[config.mk]
export PLATFORM = ihp-sg13g2
export DESIGN_NAME = reg_file_wb_flat
export DESIGN_NICKNAME = d
export VERILOG_FILES = /design/src/rtl/reg_file_wb_pkg.sv /design/src/rtl/reg_file_wb_if.sv /design/src/rtl/reg_file_wb_scoreboard.sv /design/src/rtl/reg_file_wb.sv /design/src/flat_wrapper.sv
export SDC_FILE = /design/constraint.sdc
export NUM_CORES = 1
export LEC_CHECK = 0
export ABC_AREA = 1
export BUFFER_PORTS_ARGS = -buffer_cell sg13g2_buf_2
export CAP_MARGIN = 20
export CELL_PAD_IN_SITES_DETAIL_PLACEMENT = 1
export CELL_PAD_IN_SITES_GLOBAL_PLACEMENT = 1
export CORE_ASPECT_RATIO = 1.2
export CORE_MARGIN = 25
export CORE_UTILIZATION = 40
export CTS_CLUSTER_SIZE = 8
export DETAILED_ROUTE_END_ITERATION = 8
export PLACE_DENSITY = 0.77
export SETUP_SLACK_MARGIN = 0.02
export SYNTH_ARGS = -nofsm -noshare
export SYNTH_HDL_FRONTEND = slang
export SYNTH_SLANG_ARGS = --single-unit
[constraint.sdc]
create_clock -name clk -period 1.2 [get_ports clk]
set_input_delay 0.18 -clock clk [delete_from_list [all_inputs] [get_ports clk]]
set_output_delay 0.18 -clock clk [all_outputs]
set_load 0.01 [all_outputs]
[src/rtl/reg_file_wb_pkg.sv]
// ============================================================================
// Module : rf_pkg
// Brief  : Shared sizing constants for the write-back register file.
// Rev    : 1.0  initial release
// ============================================================================
`default_nettype none

package rf_pkg;
    localparam int              DATA_W    = 16;
    localparam int              NUM_REGS  = 8;
    localparam int              REG_IDX_W = 3;
    localparam logic [2:0]      PC_IDX    = 3'd7;
    localparam logic [15:0]     RESET_PC  = 16'h0000;
endpackage

`default_nettype wire

[src/rtl/reg_file_wb_if.sv]
// ============================================================================
// Module : reg_file_wb_if
// Brief  : Read, write-back and issue/scoreboard signals of the register file.
// Rev    : 1.0  initial release
// ============================================================================
`default_nettype none

interface reg_file_wb_if;
    import rf_pkg::*;

    logic [REG_IDX_W-1:0] readAddr1;
    logic [REG_IDX_W-1:0] readAddr2;
    logic [DATA_W-1:0]    RFOut1;
    logic [DATA_W-1:0]    RFOut2;
    logic [DATA_W-1:0]    pcOut;
    logic                 regWrite;
    logic [REG_IDX_W-1:0] writeAddr;
    logic [DATA_W-1:0]    writeData;
    logic                 r7Write;
    logic [DATA_W-1:0]    writeR7Data;
    logic                 issueValid;
    logic [REG_IDX_W-1:0] issueDest;
    logic                 flush;
    logic                 busy1;
    logic                 busy2;
    logic [NUM_REGS-1:0]  busyMask;

    modport master (
        output readAddr1, readAddr2, regWrite, writeAddr, writeData,
               r7Write, writeR7Data, issueValid, issueDest, flush,
        input  RFOut1, RFOut2, pcOut, busy1, busy2, busyMask
    );

    modport slave (
        input  readAddr1, readAddr2, regWrite, writeAddr, writeData,
               r7Write, writeR7Data, issueValid, issueDest, flush,
        output RFOut1, RFOut2, pcOut, busy1, busy2, busyMask
    );
endinterface

`default_nettype wire

[src/rtl/reg_file_wb_scoreboard.sv]
// ============================================================================
// Module : rf_scoreboard
// Brief  : One pending bit per register; issue sets, write-back clears.
// Rev    : 1.0  initial release
// ============================================================================
`default_nettype none

module rf_scoreboard
    import rf_pkg::*;
(
    input  wire logic                 clk,
    input  wire logic                 reset,
    input  wire logic                 issueValid,
    input  wire logic [REG_IDX_W-1:0] issueDest,
    input  wire logic                 clrValid,
    input  wire logic [REG_IDX_W-1:0] clrIdx,
    input  wire logic                 flush,
    output logic      [NUM_REGS-1:0]  busyMask
);
    logic [NUM_REGS-1:0] set_vec;
    logic [NUM_REGS-1:0] clr_vec;
    logic [NUM_REGS-1:0] busy_next;

    always_comb begin
        set_vec = '0;
        clr_vec = '0;
        // PC is never tracked here; its hazards are resolved by flushing.
        if (issueValid && issueDest != PC_IDX) set_vec[issueDest] = 1'b1;
        if (clrValid)                          clr_vec[clrIdx]    = 1'b1;
        // Set applied after clear so the newer producer stays pending.
        busy_next = flush ? '0 : ((busyMask & ~clr_vec) | set_vec);
    end

    always_ff @(posedge clk) begin
        if (reset) busyMask <= '0;
        else       busyMask <= busy_next;
    end
endmodule

`default_nettype wire

[src/rtl/reg_file_wb.sv]
// ============================================================================
// Module : reg_file_wb
// Brief  : 8x16 register file with dedicated PC write port, bypassed reads
//          and a pending-write scoreboard for RAW hazard detection.
// Rev    : 1.0  initial release
// ============================================================================
`default_nettype none

module reg_file_wb
    import rf_pkg::*;
#(
    parameter logic [DATA_W-1:0] RESET_PC = rf_pkg::RESET_PC,
    parameter int                BYPASS   = 1
) (
    input  wire logic   clk,
    input  wire logic   reset,
    reg_file_wb_if.slave bus
);
    logic [DATA_W-1:0] regs [NUM_REGS];

    genvar gi;
    generate
        for (gi = 0; gi < NUM_REGS; gi++) begin : g_reg
            if (gi == NUM_REGS - 1) begin : g_pc
                always_ff @(posedge clk) begin
                    if (reset)
                        regs[gi] <= RESET_PC;
                    else if (bus.r7Write)
                        regs[gi] <= bus.writeR7Data;
                    else if (bus.regWrite && bus.writeAddr == PC_IDX)
                        regs[gi] <= bus.writeData;
                end
            end else begin : g_gpr
                always_ff @(posedge clk) begin
                    if (reset)
                        regs[gi] <= '0;
                    else if (bus.regWrite && bus.writeAddr == REG_IDX_W'(gi))
                        regs[gi] <= bus.writeData;
                end
            end
        end
    endgenerate

    function automatic logic [DATA_W-1:0] read_mux(
        input logic [REG_IDX_W-1:0] addr,
        input logic [DATA_W-1:0]    stored,
        input logic                 rw,
        input logic [REG_IDX_W-1:0] wa,
        input logic [DATA_W-1:0]    wd,
        input logic                 r7w,
        input logic [DATA_W-1:0]    r7d
    );
        read_mux = stored;
        if (BYPASS != 0) begin
            if (addr == PC_IDX) begin
                if (r7w)                   read_mux = r7d;
                else if (rw && wa == addr) read_mux = wd;
            end else if (rw && wa == addr) begin
                read_mux = wd;
            end
        end
    endfunction

    logic [NUM_REGS-1:0] busy_q;

    rf_scoreboard u_scoreboard (
        .clk       (clk),
        .reset     (reset),
        .issueValid(bus.issueValid),
        .issueDest (bus.issueDest),
        .clrValid  (bus.regWrite),
        .clrIdx    (bus.writeAddr),
        .flush     (bus.flush),
        .busyMask  (busy_q)
    );

    logic hit1;
    logic hit2;

    always_comb begin
        bus.RFOut1 = read_mux(bus.readAddr1, regs[bus.readAddr1], bus.regWrite,
                              bus.writeAddr, bus.writeData, bus.r7Write, bus.writeR7Data);
        bus.RFOut2 = read_mux(bus.readAddr2, regs[bus.readAddr2], bus.regWrite,
                              bus.writeAddr, bus.writeData, bus.r7Write, bus.writeR7Data);
        bus.pcOut  = regs[PC_IDX];

        // A completing write seen this cycle already resolves the hazard.
        hit1 = (BYPASS != 0) && bus.regWrite && (bus.writeAddr == bus.readAddr1);
        hit2 = (BYPASS != 0) && bus.regWrite && (bus.writeAddr == bus.readAddr2);
        bus.busy1 = (bus.readAddr1 != PC_IDX) && busy_q[bus.readAddr1] && !hit1;
        bus.busy2 = (bus.readAddr2 != PC_IDX) && busy_q[bus.readAddr2] && !hit2;
        bus.busyMask = busy_q;
    end
endmodule

`default_nettype wire

[src/flat_wrapper.sv]
// flat-port wrapper written by rule: the top's interface ports become plain ports
module reg_file_wb_flat import rf_pkg::*;
#(
    parameter logic [DATA_W-1:0] RESET_PC = rf_pkg::RESET_PC,
    parameter int                BYPASS   = 1
)
  (clk, reset, bus_readAddr1, bus_readAddr2, bus_regWrite, bus_writeAddr, bus_writeData, bus_r7Write, bus_writeR7Data, bus_issueValid, bus_issueDest, bus_flush, bus_RFOut1, bus_RFOut2, bus_pcOut, bus_busy1, bus_busy2, bus_busyMask);
  reg_file_wb_if bus_i ();
  input  wire logic clk;
  input  wire logic reset;
  input wire logic [$bits(bus_i.readAddr1)-1:0] bus_readAddr1;
  input wire logic [$bits(bus_i.readAddr2)-1:0] bus_readAddr2;
  input wire logic [$bits(bus_i.regWrite)-1:0] bus_regWrite;
  input wire logic [$bits(bus_i.writeAddr)-1:0] bus_writeAddr;
  input wire logic [$bits(bus_i.writeData)-1:0] bus_writeData;
  input wire logic [$bits(bus_i.r7Write)-1:0] bus_r7Write;
  input wire logic [$bits(bus_i.writeR7Data)-1:0] bus_writeR7Data;
  input wire logic [$bits(bus_i.issueValid)-1:0] bus_issueValid;
  input wire logic [$bits(bus_i.issueDest)-1:0] bus_issueDest;
  input wire logic [$bits(bus_i.flush)-1:0] bus_flush;
  output wire logic [$bits(bus_i.RFOut1)-1:0] bus_RFOut1;
  output wire logic [$bits(bus_i.RFOut2)-1:0] bus_RFOut2;
  output wire logic [$bits(bus_i.pcOut)-1:0] bus_pcOut;
  output wire logic [$bits(bus_i.busy1)-1:0] bus_busy1;
  output wire logic [$bits(bus_i.busy2)-1:0] bus_busy2;
  output wire logic [$bits(bus_i.busyMask)-1:0] bus_busyMask;
  assign bus_i.readAddr1 = bus_readAddr1;
  assign bus_i.readAddr2 = bus_readAddr2;
  assign bus_i.regWrite = bus_regWrite;
  assign bus_i.writeAddr = bus_writeAddr;
  assign bus_i.writeData = bus_writeData;
  assign bus_i.r7Write = bus_r7Write;
  assign bus_i.writeR7Data = bus_writeR7Data;
  assign bus_i.issueValid = bus_issueValid;
  assign bus_i.issueDest = bus_issueDest;
  assign bus_i.flush = bus_flush;
  assign bus_RFOut1 = bus_i.RFOut1;
  assign bus_RFOut2 = bus_i.RFOut2;
  assign bus_pcOut = bus_i.pcOut;
  assign bus_busy1 = bus_i.busy1;
  assign bus_busy2 = bus_i.busy2;
  assign bus_busyMask = bus_i.busyMask;
  reg_file_wb #(.RESET_PC(RESET_PC), .BYPASS(BYPASS)) u_core (.clk(clk), .reset(reset), .bus(bus_i));
endmodule
# [Word level (Yosys, flattened, before mapping)]
# Memory sizes are Yosys's and may differ from the RTL's.
# Cells that the tools add are included.
[word_totals] latch_bits=0 reg_bits=8 word_cells=110 inputBits=50 output_inout_bits=58 n_memories=1 romBits=0 ramBits=128
[mem_list] name="u_core.regs" depth=8 width=16 read_ports=3 rd_ports_with_merged_regs=0 wr=8 line_no="reg_file_wb.sv:19" text="logic [DATA_W-1:0] regs [NUM_REGS];"
[op_classes] div_mod_pow=0 add_sub_neg=0 eq_ne=14 magnitude_cmp=6 multipliers=0 n_mux=55 n_reduce_logical=21 shift=0 bitwise=12
[op_table] cell="16-bit 2-to-1 mux" count=15
[op_table] cell="1-bit 2-to-1 mux" count=34
[op_table] cell="3-bit equality test (second input constant)" count=6
[op_table] cell="1-bit logical AND" count=17
[op_table] cell="3-bit by 4-bit less-than comparator with 1-bit output (second input constant)" count=4
[op_table] cell="8-bit 2-to-1 mux" count=2
[op_table] cell="3-bit inequality test (second input constant)" count=3
[op_table] cell="1-bit OR" count=9
[op_table] cell="8-bit AND" count=1
[op_table] cell="8-bit NOT" count=1
[op_table] cell="8-bit OR" count=1
[op_table] cell="1-bit binary-select mux with 3-bit select" count=2
[op_table] cell="1-bit demux with 3-bit select" count=2
[op_table] cell="3-bit by 2-bit equality test with 1-bit output (second input constant)" count=2
[op_table] cell="3-bit equality test" count=2
[op_table] cell="3-bit by 1-bit greater-or-equal comparator with 1-bit output (second input constant)" count=2
[op_table] cell="3-bit by 1-bit equality test with 1-bit output (second input constant)" count=1
[op_table] cell="3-bit zero test" count=1
[op_table] cell="1-bit zero test" count=2
[op_table] cell="2-bit OR reduction" count=1

# [Longest topological paths before layout]
# Gate-level depths: netlist (run 1).
[depth] ltp_word=8 depth_mapped=11

# [Hierarchy]
# Synthesis (run 1) repeated with hierarchy kept, for this count alone.
[unflattened] cells_unflattened=1345 hier_area_um2=17058.4
[by_module_without_submodules] mod="reg_file_wb" cells_per_inst=1279 area_per_inst_um2=16187.5 instances=1 seq_area_each_um2=6270.6
[by_module_without_submodules] mod="rf_scoreboard" cells_per_inst=66 area_per_inst_um2=870.9 instances=1 seq_area_each_um2=391.9

# [Least setup slack after synthesis (run 1)]
# OpenSTA, ideal clock, no wires.
[synth_timing] path_kind="input port to output port" startpoint="in bus_readAddr1[0]" endpoint="out bus_busy1" slack_ps=148 stages=9 arrival_ps=872 path_cell_list="buf_2 xnor2_1 nand2_1 nor2_1 buf_4 inv_2 buf_4 nand2_1 nor3_1"
[synth_via] elab_chain_len=4
[synth_rtl] item="from (decl)" line_no="flat_wrapper.sv:11" text="input wire logic [$bits(bus_i.readAddr1)-1:0] bus_readAddr1;"
[synth_rtl] item="1-bit binary-select mux with 3-bit select or 3-bit equality test (tied branches)" line_no="reg_file_wb.sv:90, reg_file_wb.sv:88"
[synth_rtl] item="1-bit 2-to-1 mux (implied by the code) or 1-bit logical AND (tied branches)" line_no="reg_file_wb.sv:90, reg_file_wb.sv:88"
[synth_rtl] item="1-bit logical AND or 1-bit zero test (tied branches)" line_no="reg_file_wb.sv:90" text="bus.busy1 = (bus.readAddr1 != PC_IDX) && busy_q[bus.readAddr1] && !hit1;"
[synth_rtl] item="1-bit logical AND (*)" line_no="reg_file_wb.sv:90"
[synth_rtl] item="to (decl)" line_no="flat_wrapper.sv:24" text="output wire logic [$bits(bus_i.busy1)-1:0] bus_busy1;"
# Every way passes the cells marked *; elsewhere a longest branch is shown, timed or not. The select of a mux whose other input is x is not followed.

==> summary.txt, run 1 <==
Finish
  • FILL cells: 3006
  • Finished Layout Cells: ~1900
  • ANT cells: 0
  • Nets: around 1900
  • Share of cells above drive strength 1: 32.2%
  • Syn-to-layout area delta: 41.8%

Detailed routing
  • Detailed Route Iter0 Violations: roughly 1100
  • Final WL: between 60000 and 70000 um
  • Vias post-DR: around 11000
  • First-pass DRT Iterations: 5
  • Post-route ant nets: 0
  • WL/cell: ~33 um
  • Residual DRC: 0
  • Via density: between 6 and 7

Synthesis
  • Most frequent cell after synthesis: nand2_1
  • Post-synthesis instance area: ~0.017 sq mm
  • Register area share after synthesis: between 30% and 40%
  • Largest family of logic cells by synthesized area: simple AND/OR/NAND/NOR gates
  • Largest area contributor in the netlist: dfrbpq_1
  • Yosys cell types: 27
  • Top_reg_cell synth: dfrbpq_1
  • Post-synth top cells: nand2_1, nand3_1, inv_1, dfrbpq_1, o21ai_1
  • Syn Area/Cell: around 12 sq um
  • Ys Warns: 1
  • Post-synthesis mux area share: 0%
  • Post-synthesis xor/xnor area fraction: less than 1%
  • Synth top area cells: dfrbpq_1, nand2_1, nand3_1
  • Mapped Cells: around 1300
  • Synthesized flop and latch total: roughly 140
  • Simple-gate share of the synthesized area: 35.9%
  • Yosys top cell area share: roughly two fifths
  • Compound-Gate Fraction of Synth Area: a little under an eighth

Die
  • Tap Count: 0
  • Initial Util: 41.1%
  • Site Rows: 58
  • Die X: approximately 240 um
  • Io pins: 108
  • Die area: 0.0650 sq mm
  • Chip height: 274 um
  • CORE AREA: about 0.041 sq mm

Placement
  • DP Cell Count: ~1700
  • Port bufs: 107
  • GPL Wtd Cong: 0.542
  • Post-DP HPWL: around 46000 um

Power
  • LEAKAGE: between 1 and 1.5 uW
  • Overall Power: approximately 14000 uW
  • Power per cell area: slightly below 600 mW/mm^2
  • Peak VDD IR: about 12000 uV

Clock network
  • CTS tree: done
  • CTS Sinks: approximately 140
  • CTS Buf Count: between 40 and 50
  • Clock Path Buffers: 3
  • Clock Tree Root: buf_8
  • H-tree levels: 5
  • Clock transition at path regs: 0.03 ns
  • Clk Latency, worst-skew pair: 0.39 ns

Setup path
  • Slowest stage delay, CP: roughly 0.21 ns
  • Reg-to-reg slack, setup: -0.28 ns
  • Worst Setup Path Type: reg2reg
  • Critical Path RT: between 1 and 1.5 ns
  • Slowest-stage cell, CP: dfrbpq_2
  • Crit path depth: 15
  • CP endpoint kind: flip-flop
  • CP max FO: 3
  • Worst Path Arrival: 1.73 ns
  • FF-to-FF Start: u_core.regs[5][3]
  • CP cell instances: buf_1 -> buf_1 -> buf_1 -> buf_1 -> buf_1 -> buf_1 -> buf_1 -> buf_1 -> buf_1 -> buf_1 -> buf_1 -> buf_1 -> buf_2 -> nand2_2 -> o21ai_1
  • Startpoint class of the critical path: flip-flop
  • FF-to-FF End: u_core.regs[5][3]
  • Worst path bufs/invs: 13
  • CP startpoint: u_core.regs[5][3]
  • Delay-heaviest family, CP: buffers and inverters
  • Top cell by count, worst path: buf_1
  • Cells on worst reg2reg path: 15

GRT
  • Vias in the first global route: between 10000 and 15000
  • GR Util All Layers: between 10% and 20%
  • Initial antenna violation count: 0
  • Largest net degree at the start of global routing: 17
  • Gr ovfl total: 0
  • First-pass GRT wire length: 86500 um

Worst hold path
  • Hold Crit Class: in2reg
  • Hold endpoint: u_core.regs[0][15]
  • Cells on Worst Hold Path: 3
  • Worst hold path startpoint: bus_writeData[15]

Timing
  • Final worst-path cycle share: 124%
  • Max Clock Freq: 674 MHz
  • Final Hold Viols: 0
  • Max-fanout violation count: 1
  • Final number of setup-violating endpoints: 36
  • Fin Setup TNS: -4.45 ns
  • Max-slew headroom: about 90%
  • Final Max Slew Viols: 0
  • Post-layout minimum cycle time: around 1.5 ns
  • Final clock skew: 0 ns
  • RSZ-0062 raised after global routing: yes
  • Tightest Pin Transition: about 0.25 ns
  • Final setup margin: -0.283 ns

Run status
  • Failing checks: fanout limit, setup timing
  • Status: complete, but fails checks

Run
  • Max Cap Violations: 0
[power breakdown]
group	total (uW)	switching [uW]	internal (uW)
logic	1880	1090	782
registers	6420	90.3	6330
clock network	5800	1830	3970
total	14100	3010	11100
[state kept, by name, summed over array words and instances, names as in the netlist]
name,cells
u_core.regs,128
u_core.u_scoreboard.busyMask,8
[metrics by stage]
stage | instance area, sq um | setup WS (ns) | util (%) | hold WS, ns
5_1_grt | 23800 | -0.358 | 58.2 | 0.00269
4_1_cts | 23100 | -0.231 | 56.6 | 0.000272
3_5_place_dp | 20400 | -0.568 | 49.9 | 0.293
2_1_floorplan | 17800 | 0.148 | - | 0.268
6_report | 23800 | -0.283 | 58.2 | 0.0339
3_3_place_gp | 20300 | -0.242 | 49.8 | 0.281
[layer usage]
| metal | up-vias | track usage (%) | wire length (um) |
|---|---|---|---|
| Metal3 | 645 | 15.6 | 22100 |
| Metal1 | 5321 | - | - |
| Metal2 | 5229 | 32.4 | 33000 |
| Metal4 | 2 | 1.79 | 6650 |
| Metal5 | - | 0 | 27 |
[logic make-up after synthesis]
group,Yosys count
AO/OA/AOI/OAI,208
XOR/XNOR,5
other,1
buffers and inverters,250
AND/OR/NAND/NOR,742
flip-flops,136
[layout by cell type (no fill, tap or decap), drive strengths merged, types with 3 or more instances in the layout]
cell type / count
tiehi: 136
nand2b: 3
inv: 155
nor2b: 12
nand3: 220
a21oi: 71
nor2: 40
buf: 474
xnor2: 5
a221oi: 18
dfrbpq: 136
nand2: 458
a22oi: 3
o21ai: 116
nor3: 6
[worst max path at each step]
stage / slack, ns / endpoint
after global routing: -0.36 / u_core.regs[5][3]
final: -0.28 / u_core.regs[5][3]
after CTS: -0.23 / bus_RFOut2[13]
after detailed placement: -0.57 / bus_RFOut2[14]
after global placement: -0.24 / bus_RFOut2[11]
after floorplan: 0.15 / bus_busy1
[worst min-delay path: cells and delay by family]
kind | cells | cell delay, ns
and+or+nand+nor | 1 | 0.06
AOI/OAI and AO/OA | 1 | 0.04
buffers and inverters | 1 | 0.10
[repair_timing]
item                       CTS  global route
gates cloned                 0             0
hold buffers                 0             2
hold endpoints to repair     0             3
setup endpoints to repair   34            35
resized for setup          208            98
pin swaps                   96            84
setup buffers               61            33
[cell type report]
cell class | count | area, sq um | share of cell area, %
timing repair buffer | 427 | 4990 | 21.0
clock inverter | 8 | 43.5 | 0.183
inverter | 147 | 945 | 3.98
multi-input combinational | 955 | 8510 | 35.8
sequential | 136 | 6810 | 28.6
clock buffer | 49 | 1500 | 6.33
tie | 136 | 987 | 4.15
(Power assumes the default switching activity.)
==> run 2: changes to the inputs <==
--- a/config.mk
+++ b/config.mk
@@ -5,7 +5,7 @@
 export SDC_FILE = /design/constraint.sdc
 export NUM_CORES = 1
 export LEC_CHECK = 0
-export ABC_AREA = 1
+export ABC_AREA = 0
 export BUFFER_PORTS_ARGS = -buffer_cell sg13g2_buf_2
 export CAP_MARGIN = 20
 export CELL_PAD_IN_SITES_DETAIL_PLACEMENT = 1
@@ -15,8 +15,9 @@
 export CORE_UTILIZATION = 40
 export CTS_CLUSTER_SIZE = 8
 export DETAILED_ROUTE_END_ITERATION = 8
-export PLACE_DENSITY = 0.77
+export PLACE_DENSITY = 0.73
 export SETUP_SLACK_MARGIN = 0.02
 export SYNTH_ARGS = -nofsm -noshare
 export SYNTH_HDL_FRONTEND = slang
+export SYNTH_HIERARCHICAL = 1
 export SYNTH_SLANG_ARGS = --single-unit
==> summary.txt, run 2 <==
Run status
  • Status: complete, but fails checks
  • Failing checks: fanout limit, setup timing

Die
  • Tap Count: 0
  • Site Rows: 57
  • Io pins: 108
  • Chip height: ~270 um
  • CORE AREA: a little under 0.04 sq mm
  • Die X: 233 um
  • Die area: between 0.06 and 0.07 sq mm
  • Initial Util: about two fifths

Detailed routing
  • Vias post-DR: a little over 8000
  • WL/cell: around 35 um
  • Via density: just over 6
  • Final WL: around 47000 um
  • First-pass DRT Iterations: 5
  • Post-route ant nets: 0
  • Residual DRC: 0
  • Detailed Route Iter0 Violations: ~590

Clock network
  • Clock Tree Root: buf_8
  • H-tree levels: 5
  • CTS Sinks: around 140
  • Clock Path Buffers: 3
  • CTS Buf Count: 49
  • Clock transition at path regs: approximately 0.02 ns
  • Clk Latency, worst-skew pair: 0.37 ns
  • CTS tree: done

Power
  • LEAKAGE: 1.12 uW
  • Logic pwr share: a little under an eighth
  • Power per cell area: roughly 610 mW/mm^2
  • Overall Power: 13600 uW
  • Internal power: approximately 11000 uW
  • Sw Ratio: between 15 and 20%
  • Clock Power Share: 41.9%
  • Peak VDD IR: 19700 uV
  • Psw: approximately 2500 uW
  • Flop pwr share: about 47%

Timing
  • Tightest Pin Transition: 0.318 ns
  • Max-slew headroom: 87.3%
  • Max Clock Freq: between 600 and 700 MHz
  • RSZ-0062 raised after global routing: yes
  • Final Hold Viols: 0
  • Final worst-path cycle share: 132%
  • Fin Setup TNS: -4.62 ns
  • Max-fanout violation count: 1
  • Final setup margin: -0.389 ns
  • Final clock skew: 0 ns
  • Final number of setup-violating endpoints: 34
  • Post-layout minimum cycle time: between 1.5 and 2 ns
  • Final Max Slew Viols: 0

Synthesis
  • Post-synth top cells: o21ai_1, dfrbpq_1, nand2_1, nand2b_1, mux4_1
  • Top_reg_cell synth: dfrbpq_1
  • Yosys top cell area share: roughly two fifths
  • Ys Warns: 5
  • Post-synthesis instance area: around 0.016 sq mm
  • Syn Area/Cell: about 18 sq um
  • Mapped Cells: between 800 and 900
  • Yosys cell types: 35
  • Synth top area cells: dfrbpq_1, mux4_1, o21ai_1
  • Synthesized flop and latch total: approximately 140
  • Register area share after synthesis: roughly two fifths
  • Largest area contributor in the netlist: dfrbpq_1
  • Most frequent cell after synthesis: o21ai_1

GRT
  • Vias in the first global route: between 8000 and 9000
  • GR Util All Layers: under 10%
  • Initial antenna violation count: 0
  • Gr ovfl total: 0
  • Largest net degree at the start of global routing: 17
  • First-pass GRT wire length: between 60000 and 70000 um

Setup path
  • Critical Path RT: 1.02 ns
  • CP endpoint kind: primary output
  • Worst Path Arrival: 1.41 ns
  • Worst Setup Path Type: reg2out
  • Startpoint class of the critical path: flip-flop
  • CP max FO: 3

Finish
  • Top reg by flops: u_core/regs
  • Most common cell after layout, fill and taps aside: o21ai_1
  • FILL cells: between 2000 and 3000
  • Syn-to-layout area delta: 38.0%
  • Most frequent cells in the layout: o21ai_1, tiehi, buf_2
  • Nets: between 1000 and 1500
  • ANT cells: 0
  • Register area: 0.00687 sq mm
  • Share of cells above drive strength 1: 33.4%
  • Multi-input gate area: about 0.0081 sq mm
  • Top flop regs: u_core/regs: 128 flops, u_core/u_scoreboard/busyMask: 8 flops
  • Largest register FFs: ~130

Placement
  • GPL Wtd Cong: roughly 0.54
  • Port bufs: ~110
  • Post-DP HPWL: 33800 um

Run
  • Max Cap Violations: 0

Worst hold path
  • Hold Crit Class: in2reg
==> run 2: changes by cell type after synthesis, moves of 13 or more <==
| cell | change |
|---|---|
| nand2_1 | -331 |
| mux2_1 | +15 |
| nand2b_1 | +64 |
| mux4_1 | +66 |
| inv_1 | -122 |
| nand3b_1 | +45 |
| o21ai_1 | +26 |
| nand3_1 | -214 |
| a22oi_1 | +16 |
| or2_1 | +13 |
| a21oi_1 | -59 |
==> run 2: final cells by class <==
type	count	area share (%)
clock inverter	8	0.196
tie	136	4.45
sequential	136	31.0
timing repair buffer	373	20.7
clock buffer	49	6.78
multi-input combinational	626	36.5
inverter	19	0.474
==> run 2: critical path, cell delays in order (launching register included) <==
cell      delay [ns]
dfrbpq_2        0.19
mux4_1          0.16
or2_1           0.08
o21ai_1         0.07
a221oi_1        0.30
buf_2           0.17
buf_8           0.07
==> run 2: power by group through the flow <==
stage / logic, uW / clock network (uW) / registers [uW]
detailed placement: 1340 / 0 / 6400
floorplan: 860 / 0 / 6380
global route: 1640 / 6010 / 6400
CTS: 1500 / 5740 / 6380
global placement: 1330 / 0 / 6400
finish: 1540 / 5710 / 6390
==> run 2: path summary, 6_finish.rpt <==
check | startpoint | to | slack (ns) | cells after the start
max | u_core/regs[3][13] | bus_RFOut1[13] | -0.39 | 6
min reg2reg | u_core/u_scoreboard/busyMask[7] | u_core/u_scoreboard/busyMask[7] | 0.29 | 1
min | bus_writeData[2] | u_core/regs[2][2] | 0.02 | 3
max reg2reg | u_core/regs[3][1] | u_core/regs[3][1] | 0.48 | 5
==> run 2: through the flow <==
step	hold slack [ns]	area (sq um)	utilization, %	cells	setup WS (ns)
floorplan	0.274	17100	-	1016	0.0489
global placement	0.270	19100	48.6	1201	-0.241
detailed placement	0.273	19100	48.6	1201	-0.259
CTS	0.0000688	22000	55.9	1334	-0.346
global route	0.00444	22200	56.5	1347	-0.448
finish	0.0214	22200	56.5	1347	-0.389
==> run 2: timing repair <==
| item | CTS | global route |
|---|---|---|
| gates cloned | 0 | 0 |
| hold buffers | 24 | 2 |
| hold endpoints to repair | 20 | 3 |
| resized for setup | 154 | 24 |
| pin swaps | 45 | 17 |
| setup buffers | 52 | 11 |
| endpoints found under the setup margin | 34 | 35 |
==> run 2: cells by family after synthesis <==
group | after synthesis | share of synthesized area [%]
flops | 136 | 41.4
compound gates | 201 | 12.4
xor+xnor | 6 | 0.542
buf+inv | 118 | 8.41
mux | 81 | 17.3
other cells | 2 | 0.0903
simple gates | 338 | 19.8
==> run 2: routing by layer <==
layer   wire length [um]  vias up  GRT usage, %
Metal1                 -     4126             -
Metal2             25900     3880          25.6
Metal3             18900      253          14.2
Metal4              1770        0        0.0553
Metal5                 0        -             0
==> run 3: changes to the inputs <==
--- a/config.mk
+++ b/config.mk
@@ -5,7 +5,7 @@
 export SDC_FILE = /design/constraint.sdc
 export NUM_CORES = 1
 export LEC_CHECK = 0
-export ABC_AREA = 0
+export ABC_AREA = 1
 export BUFFER_PORTS_ARGS = -buffer_cell sg13g2_buf_2
 export CAP_MARGIN = 20
 export CELL_PAD_IN_SITES_DETAIL_PLACEMENT = 1
@@ -15,7 +15,7 @@
 export CORE_UTILIZATION = 40
 export CTS_CLUSTER_SIZE = 8
 export DETAILED_ROUTE_END_ITERATION = 8
-export PLACE_DENSITY = 0.73
+export PLACE_DENSITY = 0.77
 export SETUP_SLACK_MARGIN = 0.02
 export SYNTH_ARGS = -nofsm -noshare
 export SYNTH_HDL_FRONTEND = slang
==> summary.txt, run 3 <==
Run status
  • Status: complete, but fails checks
  • Failing checks: fanout limit, setup timing

Setup path
  • CP startpoint: u_core/regs[6][1]
  • Worst Path Arrival: 1.18 ns
  • CP endpoint kind: primary output
  • Startpoint class of the critical path: flip-flop
  • CP max FO: 3
  • Worst Setup Path Type: reg2out
  • FF-to-FF Start: u_core/regs[3][12]
  • Critical Path RT: 1.02 ns

Clock network
  • CTS tree: done
  • CTS Sinks: roughly 140
  • Clk Latency, worst-skew pair: 0.37 ns
  • Clock Path Buffers: 3
  • H-tree levels: 5
  • CTS Buf Count: 49
  • Clock transition at path regs: roughly 0.030 ns
  • Clock Tree Root: buf_8

Finish
  • FILL cells: a little over 3000
  • Top flop regs: u_core/regs: 128 flops, u_core/u_scoreboard/busyMask: 8 flops
  • Final design utilization: 55.7%
  • Syn-to-layout area delta: 36.8%
  • Largest register FFs: about 130
  • ANT cells: 0
  • Top reg by flops: u_core/regs
  • Nets: between 1500 and 2000
  • Share of cells above drive strength 1: roughly a third
  • Most frequent cells in the layout: nand2_1, nand3_1, buf_2
  • Most common cell after layout, fill and taps aside: nand2_1

Die
  • Die area: about 0.066 sq mm
  • Chip height: ~280 um
  • CORE AREA: approximately 0.042 sq mm
  • Tap Count: 0
  • Io pins: between 100 and 150
  • Die X: about 240 um
  • Initial Util: around two fifths
  • Site Rows: ~60

Synthesis
  • Ys Warns: 5
  • Most frequent cell after synthesis: nand2_1
  • Largest area contributor in the netlist: dfrbpq_1
  • Register area share after synthesis: 39.1%
  • Top_reg_cell synth: dfrbpq_1
  • Post-synth top cells: nand2_1, nand3_1, dfrbpq_1, o21ai_1, inv_1
  • Synthesized flop and latch total: about 140
  • Post-synthesis instance area: 0.0171 sq mm
  • Syn Area/Cell: between 10 and 15 sq um
  • Yosys top cell area share: roughly 39%
  • Yosys cell types: 29
  • Mapped Cells: approximately 1300
  • Synth top area cells: dfrbpq_1, nand2_1, nand3_1

Placement
  • Port bufs: about 110
  • GPL Wtd Cong: around 0.53
  • Post-DP HPWL: roughly 42000 um

Timing
  • Final worst-path cycle share: 114%
  • Post-layout minimum cycle time: 1.36 ns
  • Final setup margin: -0.162 ns
  • Max Clock Freq: between 700 and 800 MHz
  • Final Max Slew Viols: 0
  • Max-fanout violation count: 1
  • Final Hold Viols: 0
  • Tightest Pin Transition: 0.347 ns
  • RSZ-0062 raised after global routing: yes
  • Final number of setup-violating endpoints: 34
  • Max-slew headroom: 86.1%
  • Final clock skew: 0 ns
  • Fin Setup TNS: -3.45 ns

Power
  • Power per cell area: roughly 590 mW/mm^2
  • LEAKAGE: approximately 1.1 uW
  • Peak VDD IR: between 20000 and 30000 uV

Run
  • Max Cap Violations: 0

Detailed routing
  • Final WL: between 50000 and 60000 um
  • Post-route ant nets: 0
  • Vias post-DR: approximately 11000
  • WL/cell: just under 30 um
  • Residual DRC: 0
  • First-pass DRT Iterations: 4
  • Via density: about 5.7
  • Detailed Route Iter0 Violations: between 500 and 600

GRT
  • GR Util All Layers: a little over a tenth
  • Vias in the first global route: around 11000
  • First-pass GRT wire length: between 70000 and 80000 um
  • Gr ovfl total: 0
  • Initial antenna violation count: 0
  • Largest net degree at the start of global routing: 17

Worst hold path
  • Worst hold path startpoint: bus_writeData[4]
  • Hold Crit Class: in2reg
-- run 3: power by group --
group	internal (uW)	total, uW	switching [uW]
clock	3970	5750	1780
combinational	702	1690	983
sequential	6330	6400	76.1
total	11000	13800	2840
-- run 3: worst max-delay path, stage by stage, from the launching register on --
cell,delay (ns)
dfrbpq_1,0.21
inv_1,0.05
nand2_1,0.04
nand3_1,0.08
nand3_1,0.05
nand3_1,0.18
a21oi_2,0.10
buf_2,0.10
-- run 3: cell families (layout without fill, tap and decap cells) --
kind of cell	after synthesis	in the layout	share of synthesized area, %
other	2	136	0.0851
buffers and inverters	205	561	10.9
AO/OA/AOI/OAI	206	206	12.2
AND/OR/NAND/NOR	792	792	37.4
flip-flops	136	136	39.1
XOR/XNOR	4	4	0.340
-- run 3: worst paths after layout --
kind / to / slack (ns) / cells past startpoint
setup / recovery: bus_RFOut1[1] / -0.16 / 7
hold / removal: u_core/regs[7][4] / 0.03 / 3
setup reg to reg: u_core/regs[3][12] / 0.62 / 4
hold reg to reg: u_core/regs[2][8] / 0.29 / 2
-- run 3: what timing repair did --
item	CTS	global route
hold endpoints to repair	3	0
endpoints found under the setup margin	34	34
setup buffers	31	29
gates cloned	0	0
pin swaps	77	85
hold buffers	3	0
resized for setup	161	90
-- run 3: final cells by class --
cell class	count	area, sq um	share of cell area, %
clock inverters	8	43.5	0.187
tie cells	136	987	4.23
clock buffers	49	1500	6.45
inverters	118	824	3.53
flip-flops and latches	136	6870	29.4
repair buffers	386	4320	18.5
multi-input cells	1002	8780	37.6
-- run 3: stage by stage --
stage	instance area [sq um]	instances	setup slack, ns	power [uW]	hold WS (ns)
floorplan	18000	1479	0.172	7220	0.267
global placement	20600	1715	-0.200	7940	0.277
detailed placement	20600	1715	-0.203	7980	0.281
CTS	22800	1806	-0.212	13800	0.00300
global route	23300	1835	-0.263	14300	0.00172
finish	23300	1835	-0.162	13800	0.0260
-- run 3: metal layers --
| metal | vias up | routed length, um | share of wire [%] | GRT usage [%] |
|---|---|---|---|---|
| Metal5 | - | 0 | 0 | 0 |
| Metal3 | 362 | 19800 | 37 | 13.9 |
| Metal4 | 0 | 3060 | 5.7 | 0.490 |
| Metal2 | 4900 | 30600 | 57 | 29.0 |
| Metal1 | 5276 | - | - | - |
